[src/rtl/wb_pkg.sv]
// Shared Wishbone types for the on-chip bus: arbiter state encoding and
// request/response bundles at the default 32-bit data width.
package wb_pkg;

    localparam int unsigned WB_XLEN = 32;
    localparam int unsigned WB_AW   = WB_XLEN - $clog2(WB_XLEN / 8);

    typedef enum logic [1:0] {
        ARB_IDLE = 2'd0,
        ARB_OWN0 = 2'd1,
        ARB_OWN1 = 2'd2
    } arb_state_t;

    typedef struct packed {
        logic                   cyc;
        logic                   stb;
        logic                   we;
        logic [WB_AW-1:0]       addr;
        logic [WB_XLEN/8-1:0]   sel;
        logic [WB_XLEN-1:0]     dat;
    } wb_req_t;

    typedef struct packed {
        logic                   ack;
        logic                   err;
        logic                   stall;
        logic [WB_XLEN-1:0]     dat;
    } wb_rsp_t;

    function automatic arb_state_t own_of(input logic idx);
        return idx ? ARB_OWN1 : ARB_OWN0;
    endfunction

endpackage

[src/rtl/wb_outstanding_ctr.sv]
// Counts accepted-but-unretired bus requests, saturating at MAX_OUT.
// Retires on an empty counter are ignored so stray responses never underflow.
module wb_outstanding_ctr #(
    parameter int unsigned MAX_OUT = 4,
    localparam int unsigned CW     = $clog2(MAX_OUT + 1)
) (
    input  logic          clk_i,
    input  logic          rst_i,
    input  logic          clear_i,
    input  logic          accept_i,
    input  logic          retire_i,
    output logic [CW-1:0] count_o,
    output logic          full_o,
    output logic          empty_o
);

    localparam logic [CW-1:0] MaxCnt = CW'(MAX_OUT);

    logic [CW-1:0] count_q, count_d;
    logic          inc, dec;

    assign full_o  = (count_q == MaxCnt);
    assign empty_o = (count_q == '0);
    assign count_o = count_q;

    assign inc = accept_i && !full_o;
    assign dec = retire_i && !empty_o;

    always_comb begin
        count_d = count_q;
        if (clear_i) begin
            count_d = '0;
        end else if (inc && !dec) begin
            count_d = count_q + CW'(1);
        end else if (dec && !inc) begin
            count_d = count_q - CW'(1);
        end
    end

    always_ff @(posedge clk_i) begin
        if (rst_i) begin
            count_q <= '0;
        end else begin
            count_q <= count_d;
        end
    end

endmodule

[src/rtl/wb_arbiter_2m.sv]
// Two-master pipelined Wishbone arbiter: grants per bus cycle, round-robin on
// contention, with a bounded number of in-flight requests to the slave.
module wb_arbiter_2m
    import wb_pkg::*;
#(
    parameter int unsigned XLEN    = 32,
    parameter int unsigned AW      = XLEN - $clog2(XLEN / 8),
    parameter int unsigned MAX_OUT = 4
) (
    input  logic              clk_i,
    input  logic              rst_i,

    input  logic              m0_cyc_i,
    input  logic              m0_stb_i,
    input  logic              m0_we_i,
    input  logic [AW-1:0]     m0_addr_i,
    input  logic [XLEN/8-1:0] m0_sel_i,
    input  logic [XLEN-1:0]   m0_dat_i,
    output logic              m0_ack_o,
    output logic              m0_err_o,
    output logic              m0_stall_o,
    output logic [XLEN-1:0]   m0_dat_o,

    input  logic              m1_cyc_i,
    input  logic              m1_stb_i,
    input  logic              m1_we_i,
    input  logic [AW-1:0]     m1_addr_i,
    input  logic [XLEN/8-1:0] m1_sel_i,
    input  logic [XLEN-1:0]   m1_dat_i,
    output logic              m1_ack_o,
    output logic              m1_err_o,
    output logic              m1_stall_o,
    output logic [XLEN-1:0]   m1_dat_o,

    output logic              s_cyc_o,
    output logic              s_stb_o,
    output logic              s_we_o,
    output logic [AW-1:0]     s_addr_o,
    output logic [XLEN/8-1:0] s_sel_o,
    output logic [XLEN-1:0]   s_dat_o,
    input  logic              s_ack_i,
    input  logic              s_err_i,
    input  logic              s_stall_i,
    input  logic [XLEN-1:0]   s_dat_i
);

    localparam int unsigned CW = $clog2(MAX_OUT + 1);
    localparam int unsigned BW = 1 + AW + XLEN / 8 + XLEN;

    arb_state_t    state_q, state_d;
    logic          last_grant_q, last_grant_d;
    logic          grant;

    logic          req0, req1;
    logic          own0, own1;
    logic          owner_cyc, owner_stb;
    logic [BW-1:0] m0_bus, m1_bus, owner_bus;

    logic [CW-1:0] out_cnt;
    logic          full, empty;
    logic          accept, retire, clear;
    logic          fwd_ack0, fwd_err0, fwd_ack1, fwd_err1;

    assign req0 = m0_cyc_i && m0_stb_i;
    assign req1 = m1_cyc_i && m1_stb_i;
    assign own0 = (state_q == ARB_OWN0);
    assign own1 = (state_q == ARB_OWN1);

    // Ownership ends on the cycle the owner drops cyc; IDLE always separates owners.
    always_comb begin
        state_d      = state_q;
        last_grant_d = last_grant_q;
        grant        = 1'b0;
        unique case (state_q)
            ARB_IDLE: begin
                if (req0 || req1) begin
                    grant        = (req0 && req1) ? !last_grant_q : req1;
                    state_d      = own_of(grant);
                    last_grant_d = grant;
                end
            end
            ARB_OWN0: if (!m0_cyc_i) state_d = ARB_IDLE;
            ARB_OWN1: if (!m1_cyc_i) state_d = ARB_IDLE;
            default:  state_d = ARB_IDLE;
        endcase
    end

    always_ff @(posedge clk_i) begin
        if (rst_i) begin
            state_q      <= ARB_IDLE;
            last_grant_q <= 1'b1;
        end else begin
            state_q      <= state_d;
            last_grant_q <= last_grant_d;
        end
    end

    assign m0_bus = {m0_we_i, m0_addr_i, m0_sel_i, m0_dat_i};
    assign m1_bus = {m1_we_i, m1_addr_i, m1_sel_i, m1_dat_i};

    always_comb begin
        owner_cyc = 1'b0;
        owner_stb = 1'b0;
        owner_bus = '0;
        unique case (state_q)
            ARB_OWN0: begin
                owner_cyc = m0_cyc_i;
                owner_stb = m0_stb_i;
                owner_bus = m0_bus;
            end
            ARB_OWN1: begin
                owner_cyc = m1_cyc_i;
                owner_stb = m1_stb_i;
                owner_bus = m1_bus;
            end
            default: ;
        endcase
    end

    assign s_cyc_o = owner_cyc;
    // Full is judged on the registered count; a same-cycle ack frees nothing yet.
    assign s_stb_o = owner_stb && !full;
    assign {s_we_o, s_addr_o, s_sel_o, s_dat_o} = owner_bus;

    assign m0_stall_o = own0 ? (s_stall_i || full) : 1'b1;
    assign m1_stall_o = own1 ? (s_stall_i || full) : 1'b1;

    // Responses with nothing outstanding are stale (aborted cycle) and dropped.
    assign fwd_ack0 = s_ack_i && own0 && !empty && m0_cyc_i;
    assign fwd_err0 = s_err_i && own0 && !empty && m0_cyc_i;
    assign fwd_ack1 = s_ack_i && own1 && !empty && m1_cyc_i;
    assign fwd_err1 = s_err_i && own1 && !empty && m1_cyc_i;

    assign m0_ack_o = fwd_ack0;
    assign m0_err_o = fwd_err0;
    assign m1_ack_o = fwd_ack1;
    assign m1_err_o = fwd_err1;
    assign m0_dat_o = s_dat_i;
    assign m1_dat_o = s_dat_i;

    assign accept = s_stb_o && !s_stall_i;
    assign retire = fwd_ack0 || fwd_err0 || fwd_ack1 || fwd_err1;
    assign clear  = (own0 && !m0_cyc_i) || (own1 && !m1_cyc_i);

    wb_outstanding_ctr #(
        .MAX_OUT (MAX_OUT)
    ) u_ctr (
        .clk_i    (clk_i),
        .rst_i    (rst_i),
        .clear_i  (clear),
        .accept_i (accept),
        .retire_i (retire),
        .count_o  (out_cnt),
        .full_o   (full),
        .empty_o  (empty)
    );

endmodule

[config.mk]
export PLATFORM = ihp-sg13g2
export DESIGN_NAME = wb_arbiter_2m
export DESIGN_NICKNAME = d
export VERILOG_FILES = /design/src/rtl/wb_pkg.sv /design/src/rtl/wb_outstanding_ctr.sv /design/src/rtl/wb_arbiter_2m.sv
export SDC_FILE = /design/constraint.sdc
export NUM_CORES = 1
export LEC_CHECK = 0
export BUFFER_PORTS_ARGS = -buffer_cell sg13g2_buf_2
export CORE_AREA = 18 18 132 101
export DETAILED_ROUTE_END_ITERATION = 10
export DIE_AREA = 0 0 150 119
export GPL_TIMING_DRIVEN = 0
export PLACE_DENSITY = 0.79
export SETUP_SLACK_MARGIN = 0.2
export SLEW_MARGIN = 20
export SYNTH_ARGS = -nofsm -noshare
export SYNTH_HDL_FRONTEND = slang
export SYNTH_SLANG_ARGS = --single-unit
export TNS_END_PERCENT = 5
[constraint.sdc]
create_clock -name clk_i -period 1.5 [get_ports clk_i]
set_input_delay 0 -clock clk_i [delete_from_list [all_inputs] [get_ports clk_i]]
set_output_delay 0 -clock clk_i [all_outputs]
set_load 0.1 [all_outputs]
### Yosys cells after proc, flatten, opt, wreduce, memory -nomap -nowiden

Index checks and enable logic that the tools add are counted.
W data, S select, Z words.

| word-level totals | value |
|---|---|
| bits in registers | 6 |
| output and inout port bits | 139 |

| operators by class | value |
|---|---|
| add/sub/neg operators | 2 |
| eq/ne operators | 6 |
| muxes and demuxes | 13 |
| reduce and logical (&&, ||, !) cells | 43 |

Operators by type and width:

| kind | number |
|---|---|
| $pmux W67 S2 | 1 |
| $logic_and A1 B1 Y1 | 23 |
| $logic_not A1 Y1 | 8 |
| $mux W2 | 4 |
| $logic_or A1 B1 Y1 | 6 |
| $mux W3 | 2 |
| $ne A2 B2 Y1 const B | 3 |
| $pmux W2 S3 | 1 |
| $pmux W1 S2 | 2 |
| $add A3 B1 Y3 const B | 1 |
| $eq A3 B3 Y1 const B | 1 |
| $logic_not A3 Y1 | 1 |
| $mux W1 | 3 |
| $reduce_and A3 Y1 | 1 |
| $sub A3 B1 Y3 const B | 1 |
| $eq A2 B1 Y1 const B | 1 |
| $eq A2 B2 Y1 const B | 1 |
| $logic_not A2 Y1 | 1 |
| $reduce_and A2 Y1 | 1 |
| $reduce_bool A2 Y1 | 1 |
| $reduce_or A2 Y1 | 1 |

### Depth between registers and ports, before layout

Gate-level depths: netlist of the first run.

| depth | value |
|---|---|
| depth after elaboration | 11 |
| depth in mapped cells | 7 |

### Hierarchy

A second synthesis of the first run with hierarchy kept.

| second synthesis, totals | value |
|---|---|
| cells, all modules | 285 |
| area, all modules | 2691.7 um^2 |

By module, submodules not included:

| module | times used | cells an instance | area an instance (um^2) | seq. area each (um^2) |
|---|---|---|---|---|
| wb_arbiter_2m | 1 | 254 | 2254.5 | 147.0 |
| wb_outstanding_ctr | 1 | 31 | 437.3 | 147.0 |

### Least setup slack after synthesis of the first run

No wires, ideal clock.

| timing | value |
|---|---|
| path type | register to output |
| from | register state_q[1] |
| to | output port m1_stall_o |
| data arrival time | 1198 ps |
| required time | 1500 ps |
| slack | 302 ps |
| cell stages (with the launch flop) | 7 |
| path buffers | 4 |
| cell sequence | dfrbpq_1 > buf_8 > nor2b_1 > buf_2 > buf_2 > buf_1 > nand2_1 |

| on the way | value |
|---|---|
| word-level cells in the longest chain between the ends | 2 |

Ends and longest elaborated chain:

| element | line | RTL |
|---|---|---|
| start, declared | wb_arbiter_2m.sv:50 | `arb_state_t state_q, state_d;` |
| start signal, assigned | wb_arbiter_2m.sv:93 | `state_q <= state_d;` |
| $eq A2 B2 Y1 | wb_arbiter_2m.sv:67 | `assign own1 = (state_q == ARB_OWN1);` |
| $mux W1 | wb_arbiter_2m.sv:126 | `assign m1_stall_o = own1 ? (s_stall_i \|\| full) : 1'b1;` |
| end, declared | wb_arbiter_2m.sv:32 | `output logic m1_stall_o,` |

Every way passes these cells.

### Final worst setup path of the first run

| timing | value |
|---|---|
| from | register state_q[1] |
| to | output port s_dat_o[12] |

| on the way | value |
|---|---|
| word-level cells in the longest chain between the ends | 2 |
| elaborated cells between the ends (all ways) | 3 |
| classes of those cells | 2 x eq/ne; 1 x mux |

Ends and longest elaborated chain:

| element | line | RTL |
|---|---|---|
| $eq A2 B2 Y1 / $eq A2 B1 Y1 (equally long branches) | wb_arbiter_2m.sv:105 | `unique case (state_q)` |
| $pmux W67 S2 (*) | wb_arbiter_2m.sv:105 |  |
| end, declared | wb_arbiter_2m.sv:40 | `output logic [XLEN-1:0] s_dat_o,` |

Mark *: on every way between the ends. The rest lies on a longest branch, timed or not.

==> summary.md, run 1 <==
### Power
• **Gate power share** 78.5%
• **NetSw** 891 µW
• **Design Power** 1550 µW
• **total power density per cell area** 255 mW/mm²
• **Switching Fraction** 57.3%
• **power share of the sequential group** 14.4%
• **Clk pwr share** 7.1%
• **LEAKAGE** 0.251 µW
• **largest vdd supply drop** 0.00362 V
• **cell-internal power** 664 µW

### Final layout
• **final core utilization** 67.6%
• **Layout area overhead** 138%
• **Finished Layout Cells** 587
• **finished layout cell area** 0.00610 mm²
• **count of nets after finishing** 764
• **Ant. Diodes** 0
• **share of cells above drive strength 1** 53.3%

### Placed design
• **worst slack at placement** -0.0675 ns
• **GPL Wtd Cong** 0.690
• **placed cell count** 579
• **number of buffers added on ports** 281
• **Post-Place Cell Area** 0.00527 mm²
• **HPWL after DPL** 14500 µm

### Logic synthesis
• **dominant synthesized flop cell** sg13g2_dfrbpq_1
• **top post-synthesis cells by count** sg13g2_buf_1 (76), sg13g2_inv_1 (70), sg13g2_a22oi_1 (68)
• **sequential area share after synthesis** 11.5%
• **number of synthesized register bits** 6
• **cell with the most instances after synthesis** sg13g2_buf_1
• **post-synth top area share** 28.8%
• **ranking of synthesized cells by area** sg13g2_a22oi_1 (29%), sg13g2_buf_1 (22%), sg13g2_inv_1 (15%)
• **Yosys Warn Count** 1
• **post-synthesis average cell area** 9.26 µm²
• **yosys synthesis chip area** 0.00256 mm²
• **number of instances in the synthesized netlist** 277
• **Synth area leader** sg13g2_a22oi_1
• **number of different library cells in the post-synthesis netlist** 26
• **combined area of all synthesized cells** 0.00257 mm²

### Route
• **Post-DRT Antenna Nets** 0
• **vias per inst** 5.05
• **Routed Wire Length** 17200 µm
• **via count** 2965
• **initial drt markers** 164
• **routed length per placed instance** 29.3 µm
• **number of iterations in the first detailed-routing pass** 4
• **DRC errors left** 0

### STA
• **Worst Max-Slew Pin Slew** 0.231 ns
• **pins over their fanout limit** 0
• **final setup slack of the worst path** 0.225 ns
• **count of final setup violators** 0
• **Final Slew Violations** 0
• **tightest slew margin relative to the limit** 90.8%
• **fin crit period** 1.27 ns
• **Fmax** 785 MHz
• **unrepaired setup endpoints after global routing** yes
• **post-route clock period utilization** 85.0%
• **final hold violation count** 0
• **clk_skew** 0.000768 ns

### Run status
• **status** finished, final reports clean

### Worst setup path
• **endpoint of the worst register-to-register path** u_ctr.count_o[1]
• **Max Fanout on Critical Path** 8
• **CP Class** register to output port
• **R2R Path Start** state_q[1]
• **startpoint types** register
• **register-to-register setup slack** 0.29 ns
• **worst reg-to-reg path cell count** 9
• **required time of the critical path** 1.50 ns
• **endpoint arrival time on the critical path** 1.27 ns
• **critical path capture point type** output port

### Die
• **boundary pin count** 314
• **Std-Cell Rows** 21
• **die footprint** 0.0179 mm²
• **total core area** 0.00903 mm²
• **die boundary height** 119 µm
• **horizontal die dimension** 150 µm
• **starting density of the core** 28.4%
• **Tapcell Cnt** 0

### Flow run
• **max-capacitance violation count** 0

### Min path
• **hold-critical path endpoint** state_q[0]
• **worst hold path startpoint** m0_cyc_i
• **class of the tightest hold or removal check** primary input to register
• **worst hold path cell count** 3

### Global routing
• **via count of the first global-routing pass** 2791
• **wire length of the first global-routing pass** 22800 µm
• **pin count of the biggest net entering global routing** 9
• **grt total ovfl** 0
• **total global routing track utilization** 11.6%
• **initial antenna violation count** 0

### Clocking
• **total number of clock tree sinks** 6
• **clock tree root driver cell** sg13g2_buf_4
• **number of buffers on the longest clock path** 2
• **clock slew at reported path FFs** 0.03 ns
• **CTS tree** done
• **Worst-Skew Late Latency** 0.16 ns
• **H-Tree Depth** 1
• **total CTS buffers** 3

[cells by family (layout without fill, tap and decap cells)]
logic type	count (synthesis)	in the layout	synth area share, %
flip-flops	6	6	11.5
XOR/XNOR	2	2	1.13
other	1	6	0.283
buffers and inverters	152	457	39.6
AO/OA/AOI/OAI	79	79	33.2
multiplexers	1	1	0.708
AND/OR/NAND/NOR	36	36	13.5
[worst max-delay path, cell delays in order, from the launching register on]
cell	delay, ns
sg13g2_dfrbpq_1	0.19
sg13g2_buf_8	0.08
sg13g2_buf_8	0.07
sg13g2_nor2b_1	0.10
sg13g2_buf_4	0.12
sg13g2_buf_1	0.11
sg13g2_buf_2	0.15
sg13g2_a22oi_1	0.09
sg13g2_inv_1	0.05
sg13g2_buf_4	0.17
[power by group through the flow]
stage,clock (µW),combinational [µW],sequential (µW)
global placement,0,1070,225
floorplan,0,788,225
CTS,114,1170,224
detailed placement,0,1090,226
global route,121,1260,224
finish,111,1220,224
[per-layer routing]
metal,wire length [µm],track usage (%)
Metal5,0,0
Metal4,581,0
Metal3,7000,16.9
Metal2,9600,31.2
[sequential cells by signal, indices dropped and copies added, names as in the netlist]
register	flops
last_grant_q	1
state_q	2
u_ctr.count_o	3
[worst max path at each step]
stage / from / to / depth (start not counted)
2_1_floorplan: state_q[1] / m1_stall_o / 6
3_3_place_gp: state_q[0] / s_addr_o[18] / 8
3_5_place_dp: state_q[0] / s_addr_o[24] / 11
4_1_cts: state_q[1] / s_addr_o[24] / 11
5_1_grt: state_q[1] / s_dat_o[12] / 9
6_report: state_q[1] / s_dat_o[12] / 9
[cells in the final DEF, fill, tap and decap left out, drive strengths merged]
cell,count
a21oi,5
a21o,1
and3,2
nand3,1
a22oi,68
or3,2
mux2,1
nor4,3
nand2,5
nand2b,3
dfrbpq,6
nor3,2
o21ai,3
nand3b,5
a221oi,2
inv,70
tiehi,6
nor2,6
buf,386
xnor2,2
and2,5
dlygate4sd3,1
nor2b,2
[layout make-up]
cell class	count	area, µm²
inverters	70	381
clock buffers	3	43.5
repair buffers	302	3370
flip-flops and latches	6	294
multi-input cells	118	1250
tie cells	6	43.5
fillers	478	2930
plain buffers	82	720
[repair_timing]
| item | CTS | global route |
|---|---|---|
| hold endpoints to repair | 2 | 0 |
| setup buffers | 2 | 2 |
| hold buffers | 1 | 0 |
| setup endpoints to repair | 61 | 60 |
| gates cloned | 0 | 0 |
| pin swaps | 0 | 1 |
| gates resized for setup | 88 | 33 |
[metrics by stage]
| step | TNS [ns] | hold WS [ns] |
|---|---|---|
| 6_report | 0 | 0.0329 |
| 2_1_floorplan | 0 | 0.0601 |
| 3_3_place_gp | 0 | 0.152 |
| 5_1_grt | 0 | 0.0359 |
| 3_5_place_dp | -0.473 | 0.156 |
| 4_1_cts | 0 | 0.0276 |
(Power assumes the default switching activity.)
==> inputs of run 2 (changes only) <==
--- a/config.mk
+++ b/config.mk
@@ -5,12 +5,13 @@
 export SDC_FILE = /design/constraint.sdc
 export NUM_CORES = 1
 export LEC_CHECK = 0
+export ABC_AREA = 1
 export BUFFER_PORTS_ARGS = -buffer_cell sg13g2_buf_2
-export CORE_AREA = 18 18 132 101
+export CORE_AREA = 18 18 142 108
 export DETAILED_ROUTE_END_ITERATION = 10
-export DIE_AREA = 0 0 150 119
+export DIE_AREA = 0 0 160 126
 export GPL_TIMING_DRIVEN = 0
-export PLACE_DENSITY = 0.79
+export PLACE_DENSITY = 0.75
 export SETUP_SLACK_MARGIN = 0.2
 export SLEW_MARGIN = 20
 export SYNTH_ARGS = -nofsm -noshare
==> constraint.sdc (replaced) <==
create_clock -name clk_i -period 1.1 [get_ports clk_i]
set_input_delay 0 -clock clk_i [delete_from_list [all_inputs] [get_ports clk_i]]
set_output_delay 0 -clock clk_i [all_outputs]
set_load 0.1 [all_outputs]
==> run 2 against run 1 <==
  * The flow now finishes with violations (negative setup slack)
  * Largest power group unchanged
  * Clock skew rose by 0.0038 ns
  * Area after synthesis grew 14%
  * Synthesized cell count up 30%
  * Register-to-register slack worse by 0.37 ns
  * Sequential share of layout area down 0.92 points
  * Core utilization rose by 4.1 points
  * Worst hold slack improved by 0.098 ns
  * Critical path depth up 3
  * Setup slack worse by 0.30 ns
  * Via count grew 14%
  * Power grew 90%
  * Highest routed layer is now Metal5
  * Final cell count increased by 17%
==> summary.md, run 2 <==
### Placed design
• **number of buffers added on ports** 281, unchanged
• **GPL Wtd Cong** 0.626, -9.2%
• **worst slack at placement** -0.263 ns, -0.195 ns
• **HPWL after DPL** 14700 µm, +1.7%

### Logic synthesis
• **number of synthesized register bits** 6, unchanged
• **ranking of synthesized cells by area** sg13g2_o21ai_1 (21%), sg13g2_nand2_1 (20%), sg13g2_buf_1 (19%)
• **number of instances in the synthesized netlist** 359, +30%
• **number of different library cells in the post-synthesis netlist** 21, -19%
• **post-synthesis average cell area** 8.18 µm², -12%
• **Synth area leader** sg13g2_o21ai_1
• **cell with the most instances after synthesis** sg13g2_nand2_1
• **post-synth top area share** 21.3%, -7.5 points
• **Yosys Warn Count** 1, unchanged
• **top post-synthesis cells by count** sg13g2_nand2_1 (82), sg13g2_inv_1 (80), sg13g2_buf_1 (78)
• **sequential area share after synthesis** 10.0%, -1.5 points
• **dominant synthesized flop cell** sg13g2_dfrbpq_1
• **combined area of all synthesized cells** 0.00294 mm², +14%

### Worst setup path
• **R2R Path Start** state_q[0]
• **required time of the critical path** 1.14 ns, -0.36 ns
• **CP max stage cell** sg13g2_dfrbpq_2
• **Max Fanout on Critical Path** 4, -4
• **CP Class** register to register
• **startpoint types** register
• **cell repeated most along the worst path** sg13g2_nand2_2
• **critical path capture point type** register
• **worst setup path start** state_q[0]
• **cell chain of the critical path** nand2_2 -> buf_8 -> inv_2 -> nand2_2 -> nand2_2 -> nand2_2 -> buf_1 -> nand3_1 -> buf_1 -> nor2b_2 -> xnor2_1 -> a21oi_1
• **cell type group with the largest total delay on the critical path** simple AND/OR/NAND/NOR gates
• **CP peak stage delay** 0.21 ns, +0.02 ns
• **endpoint arrival time on the critical path** 1.22 ns, -0.05 ns
• **combined buffer and inverter count along the critical path** 4, -3

### STA
• **TNS Setup** -0.672 ns, -0.672 ns
• **unrepaired setup endpoints after global routing** yes
• **Fmax** 849 MHz
• **Hold WS** 0.131 ns, +0.0982 ns
• **final setup slack of the worst path** -0.0777 ns, -0.303 ns
• **post-route clock period utilization** 107%
• **count of final setup violators** 29, +29
• **tightest slew margin relative to the limit** 90.9%, +0.12 points
• **pins over their fanout limit** 0, unchanged
• **clk_skew** 0.00452 ns, +0.00375 ns
• **fin crit period** 1.18 ns
• **final hold violation count** 0, unchanged
• **Final Slew Violations** 0, unchanged
• **Worst Max-Slew Pin Slew** 0.228 ns, -0.00291 ns

### Final layout
• **share of cells above drive strength 1** 50.2%, -3.1 points
• **Layout area overhead** 162%
• **commonest non-fill, non-tap cell in the layout** sg13g2_buf_2
• **count of nets after finishing** 865, +13%
• **number of filler instances in the final layout** 501, +4.8%
• **Ant. Diodes** 0, unchanged
• **most frequent cells in the layout** sg13g2_buf_2 (213), sg13g2_buf_1 (87), sg13g2_buf_8 (81)
• **max reg flops** 3, unchanged

### Clocking
• **total number of clock tree sinks** 6, unchanged
• **clock slew at reported path FFs** 0.04 ns, about the same
• **clock tree root driver cell** sg13g2_buf_4
• **total CTS buffers** 3, unchanged
• **CTS tree** done
• **number of buffers on the longest clock path** 2, unchanged
• **H-Tree Depth** 1, unchanged
• **Worst-Skew Late Latency** 0.16 ns, about the same

### Die
• **Tapcell Cnt** 0, unchanged
• **boundary pin count** 314, unchanged
• **horizontal die dimension** 160 µm, +6.7%
• **die footprint** 0.0202 mm², +13%
• **die boundary height** 126 µm, +5.9%
• **total core area** 0.0107 mm², +19%
• **Std-Cell Rows** 23, +9.5%
• **starting density of the core** 27.4%, -1.0 points

### Global routing
• **via count of the first global-routing pass** 2939, +5.3%
• **grt total ovfl** 0, unchanged
• **wire length of the first global-routing pass** 24500 µm, +7.4%
• **initial antenna violation count** 0, unchanged
• **total global routing track utilization** 11.0%, -0.60 points
• **pin count of the biggest net entering global routing** 9, unchanged

### Route
• **via count** 3371, +14%
• **routed length per placed instance** 28.5 µm, -2.6%
• **Routed Wire Length** 19600 µm, +14%
• **initial drt markers** 222, +35%
• **vias per inst** 4.89, -3.1%
• **number of iterations in the first detailed-routing pass** 4, unchanged
• **Post-DRT Antenna Nets** 0, unchanged
• **DRC errors left** 0, unchanged

### Run status
• **violations in the final reports** negative setup slack
• **status** finished with violations

### Power
• **power share of the sequential group** 11.0%, -3.4 points
• **NetSw** 1650 µW, +85%
• **Switching Fraction** 55.7%, -1.6 points
• **largest vdd supply drop** 0.00761 V, +110%
• **total power density per cell area** 385 mW/mm², +51%
• **cell-internal power** 1310 µW, +97%
• **LEAKAGE** 0.301 µW, +20%
• **Clk pwr share** 5.8%, -1.3 points
• **Gate power share** 83.3%, +4.8 points

### Min path
• **class of the tightest hold or removal check** primary input to register
• **worst hold path startpoint** m1_stb_i

### Flow run
• **max-capacitance violation count** 0, unchanged

run 2: cell count changes after synthesis, sizes merged, moves of 4 or more:
| cell | change |
|---|---|
| nand3b | -4 |
| nor2 | +5 |
| inv | +12 |
| o21ai | +66 |
| and2 | -5 |
| a22oi | -67 |
| nand2 | +83 |
run 2: kinds of logic after synthesis:
kind of cell / synth area share, %
buffers and inverters: 34.9
AND/OR/NAND/NOR: 29.2
AO/OA/AOI/OAI: 24.7
flip-flops: 10.0
XOR/XNOR: 0.989
other: 0.247
run 2: layout make-up:
type	count	area [µm²]	area share [%]
multi-input combinational	191	1670	21.8
inverter	82	454	5.90
timing repair buffer	321	4320	56.3
clock buffer	4	50.8	0.661
buffer	79	838	10.9
tie	6	43.5	0.567
sequential	6	299	3.90
run 2: power groups by stage:
stage | logic, µW | clock network [µW] | registers, µW
finish | 2460 | 170 | 324
detailed placement | 1900 | 0 | 325
floorplan | 1400 | 0 | 323
CTS | 2280 | 173 | 323
global placement | 1870 | 0 | 324
global route | 2540 | 187 | 325
run 2: path summary, 6_finish.rpt:
kind,cells after the start,end,slack (ns)
min,5,state_q[1],0.13
max,12,u_ctr.count_o[1],-0.08
max reg2reg,12,u_ctr.count_o[1],-0.08
min reg2reg,2,last_grant_q,0.34
run 2: layer usage:
| layer | vias to the layer above | wire [µm] | GRT usage [%] | part of all wire (%) |
|---|---|---|---|---|
| Metal1 | 1669 | - | - | - |
| Metal2 | 1598 | 11900 | 31.6 | 61 |
| Metal3 | 98 | 7090 | 14.8 | 36 |
| Metal4 | 6 | 569 | 0 | 2.9 |
| Metal5 | - | 31 | 0 | 0.16 |
run 2: through the flow:
step	total power (µW)	instances	cell area, µm²	utilization (%)
2_1_floorplan	1730	364	3040	-
6_report	2960	689	7680	71.6
3_5_place_dp	2220	659	5690	53.1
3_3_place_gp	2190	645	5590	52.1
5_1_grt	3050	689	7680	71.6
4_1_cts	2770	680	7090	66.1
run 2: timing repair:
| item | in CTS | in global routing |
|---|---|---|
| setup buffers | 16 | 9 |
| endpoints found under the setup margin | 79 | 79 |
| hold buffers | 1 | 0 |
| pin swaps | 13 | 23 |
| resized for setup | 164 | 75 |
| hold endpoints to repair | 2 | 0 |
run 2: worst reg2reg max path, stage by stage (launching register included):
cell and delay, ns:
sg13g2_dfrbpq_2 0.21, sg13g2_nand2_2 0.08, sg13g2_buf_8 0.09, sg13g2_inv_2 0.04, sg13g2_nand2_2 0.06, sg13g2_nand2_2 0.05
sg13g2_nand2_2 0.07, sg13g2_buf_1 0.08, sg13g2_nand3_1 0.06, sg13g2_buf_1 0.08, sg13g2_nor2b_2 0.10, sg13g2_xnor2_1 0.09
sg13g2_a21oi_1 0.06
==> inputs of run 3 (changes only) <==
--- a/config.mk
+++ b/config.mk
@@ -6,12 +6,15 @@
 export NUM_CORES = 1
 export LEC_CHECK = 0
 export ABC_AREA = 1
+export ABC_CLOCK_PERIOD_IN_PS = 1100
 export BUFFER_PORTS_ARGS = -buffer_cell sg13g2_buf_2
-export CORE_AREA = 18 18 142 108
+export CELL_PAD_IN_SITES_DETAIL_PLACEMENT = 1
+export CELL_PAD_IN_SITES_GLOBAL_PLACEMENT = 1
+export CORE_AREA = 18 18 187 140
 export DETAILED_ROUTE_END_ITERATION = 10
-export DIE_AREA = 0 0 160 126
+export DIE_AREA = 0 0 205 158
 export GPL_TIMING_DRIVEN = 0
-export PLACE_DENSITY = 0.75
+export PLACE_DENSITY = 0.73
 export SETUP_SLACK_MARGIN = 0.2
 export SLEW_MARGIN = 20
 export SYNTH_ARGS = -nofsm -noshare
==> run 3 against run 2 <==
  * The run still ends with negative setup slack unresolved
  * Register-to-register slack gained 0.09 ns
  * Final area shrank 1.4%
  * Non-clock buffer count shrank 13
  * Sequential cell count is the same
  * First-iteration DRC count shrank 59%
  * Clock power grew 67%
  * Core utilization shrank 34 points
  * Largest cell class unchanged
  * Largest power group unchanged
==> summary.md, run 3 (same netlist as run 2, synthesis figures left out) <==
### Final layout
• **count of nets after finishing** 852, -1.5%
• **number of filler instances in the final layout** 1603, +220%
• **Layout area overhead** 158%
• **Ant. Diodes** 0, unchanged
• **share of cells above drive strength 1** 51.2%, +0.97 points
• **commonest non-fill, non-tap cell in the layout** sg13g2_buf_2
• **final core utilization** 37.2%, -34 points
• **most frequent cells in the layout** sg13g2_buf_2 (211), sg13g2_buf_8 (84), sg13g2_inv_1 (80)
• **max reg flops** 3, unchanged

### Global routing
• **total global routing track utilization** 7.35%, -3.7 points
• **initial antenna violation count** 0, unchanged
• **wire length of the first global-routing pass** 26500 µm, +8.0%
• **pin count of the biggest net entering global routing** 9, unchanged
• **grt total ovfl** 0, unchanged
• **via count of the first global-routing pass** 3298, +12%

### Clocking
• **CTS tree** done
• **Worst-Skew Late Latency** 0.12 ns, -0.04 ns
• **clock slew at reported path FFs** 0.02 ns, -0.02 ns
• **total number of clock tree sinks** 6, unchanged
• **CTS hold repair buffers** 0, -1
• **H-Tree Depth** 1, unchanged
• **clock tree root driver cell** sg13g2_buf_8
• **number of buffers on the longest clock path** 2, unchanged
• **total CTS buffers** 3, unchanged

### Die
• **die footprint** 0.0324 mm², +61%
• **total core area** 0.0204 mm², +90%
• **horizontal die dimension** 205 µm, +28%
• **boundary pin count** 314, unchanged
• **Tapcell Cnt** 0, unchanged
• **Std-Cell Rows** 32, +39%
• **die boundary height** 158 µm, +25%
• **starting density of the core** 14.4%, -13 points

### Power
• **LEAKAGE** 0.819 µW, +170%
• **largest vdd supply drop** 0.00610 V, -20%
• **total power density per cell area** 401 mW/mm², +4.0%

### STA
• **clk_skew** 0.000264 ns, -0.00426 ns
• **Hold WS** 0.0160 ns, -0.115 ns
• **count of final setup violators** 4, -86%
• **fin crit period** 1.12 ns, -0.0556 ns
• **unrepaired setup endpoints after global routing** yes
• **post-route clock period utilization** 102%, -5.1 points
• **pins over their fanout limit** 0, unchanged
• **final setup slack of the worst path** -0.0221 ns, +0.0556 ns
• **Final Slew Violations** 0, unchanged
• **Worst Max-Slew Pin Slew** 0.224 ns, -0.00327 ns
• **tightest slew margin relative to the limit** 91.1%, +0.13 points
• **Fmax** 891 MHz, +5.0%
• **final hold violation count** 0, unchanged

### Min path
• **class of the tightest hold or removal check** primary input to register

### Placed design
• **HPWL after DPL** 16300 µm, +11%
• **number of buffers added on ports** 281, unchanged
• **GPL Wtd Cong** 0.588, -6.2%

### Run status
• **violations in the final reports** negative setup slack
• **status** finished with violations

### Route
• **via count** 2996, -11%
• **DRC errors left** 0, unchanged
• **Routed Wire Length** 19100 µm, -2.6%
• **number of iterations in the first detailed-routing pass** 4, unchanged
• **initial drt markers** 91, -59%
• **Post-DRT Antenna Nets** 0, unchanged
• **routed length per placed instance** 28.3 µm, -0.72%
• **vias per inst** 4.43, -9.4%

### Worst setup path
• **startpoint types** register
• **CP Class** register to output port
• **required time of the critical path** 1.10 ns, -0.04 ns
• **Max Fanout on Critical Path** 8, +4
• **critical path capture point type** output port
• **endpoint arrival time on the critical path** 1.12 ns, -0.10 ns

### Flow run
• **max-capacitance violation count** 0, unchanged

==> run 3: worst max-delay path: stages (launching register included) <==
cell and delay (ns):
sg13g2_dfrbpq_2 0.19, sg13g2_inv_4 0.03, sg13g2_nand2_2 0.06, sg13g2_buf_2 0.09
sg13g2_buf_8 0.08, sg13g2_buf_16 0.08, sg13g2_buf_16 0.08, sg13g2_buf_16 0.07
sg13g2_o21ai_1 0.16, sg13g2_buf_8 0.16
==> run 3: what timing repair did <==
action | CTS | global route
pin swaps | 42 | 44
endpoints found under the setup margin | 79 | 79
gates resized for setup | 207 | 31
gates cloned | 0 | 0
setup buffers | 7 | 6
==> run 3: report_power, final <==
| part | switching (µW) | internal, µW |
|---|---|---|
| clock network | 73.2 | 210 |
| registers | 9.87 | 317 |
| logic | 1560 | 866 |
| total | 1640 | 1390 |
==> run 3: area by class of cell <==
| type | instances | area (µm²) | area share, % |
|---|---|---|---|
| plain buffers | 79 | 818 | 10.8 |
| multi-input cells | 191 | 1690 | 22.3 |
| tie cells | 6 | 43.5 | 0.575 |
| repair buffers | 308 | 4190 | 55.3 |
| flip-flops and latches | 6 | 301 | 3.98 |
| inverters | 82 | 457 | 6.04 |
| clock buffers | 4 | 78.0 | 1.03 |
==> run 3: path summary, 6_finish.rpt <==
| check | from | endpoint | slack, ns | cells after the start |
|---|---|---|---|---|
| max | state_q[1] | s_addr_o[23] | -0.02 | 9 |
| min | rst_i | state_q[1] | 0.02 | 2 |
| max reg2reg | state_q[1] | u_ctr.count_o[1] | 0.01 | 10 |
| min reg2reg | u_ctr.count_o[1] | u_ctr.count_o[1] | 0.34 | 2 |
==> run 3: through the flow <==
step | TNS (ns) | cell area [µm²] | setup slack (ns) | cells | total power [µW]
after floorplan | -9.05 | 3040 | -0.146 | 364 | 1730
after global placement | -4.32 | 5590 | -0.219 | 645 | 2220
after detailed placement | -11.04 | 5690 | -0.426 | 659 | 2250
after CTS | -0.0936 | 7320 | -0.0470 | 670 | 2990
after global routing | -2.62 | 7570 | -0.0967 | 676 | 3150
final | -0.0317 | 7570 | -0.0221 | 676 | 3030
==> run 3: per-layer routing <==
| layer | vias up | GRT usage, % | wire, µm |
|---|---|---|---|
| Metal5 | - | 0 | 0 |
| Metal1 | 1642 | - | - |
| Metal3 | 6 | 11.9 | 8280 |
| Metal2 | 1348 | 18.3 | 10800 |
| Metal4 | 0 | 0 | 35 |
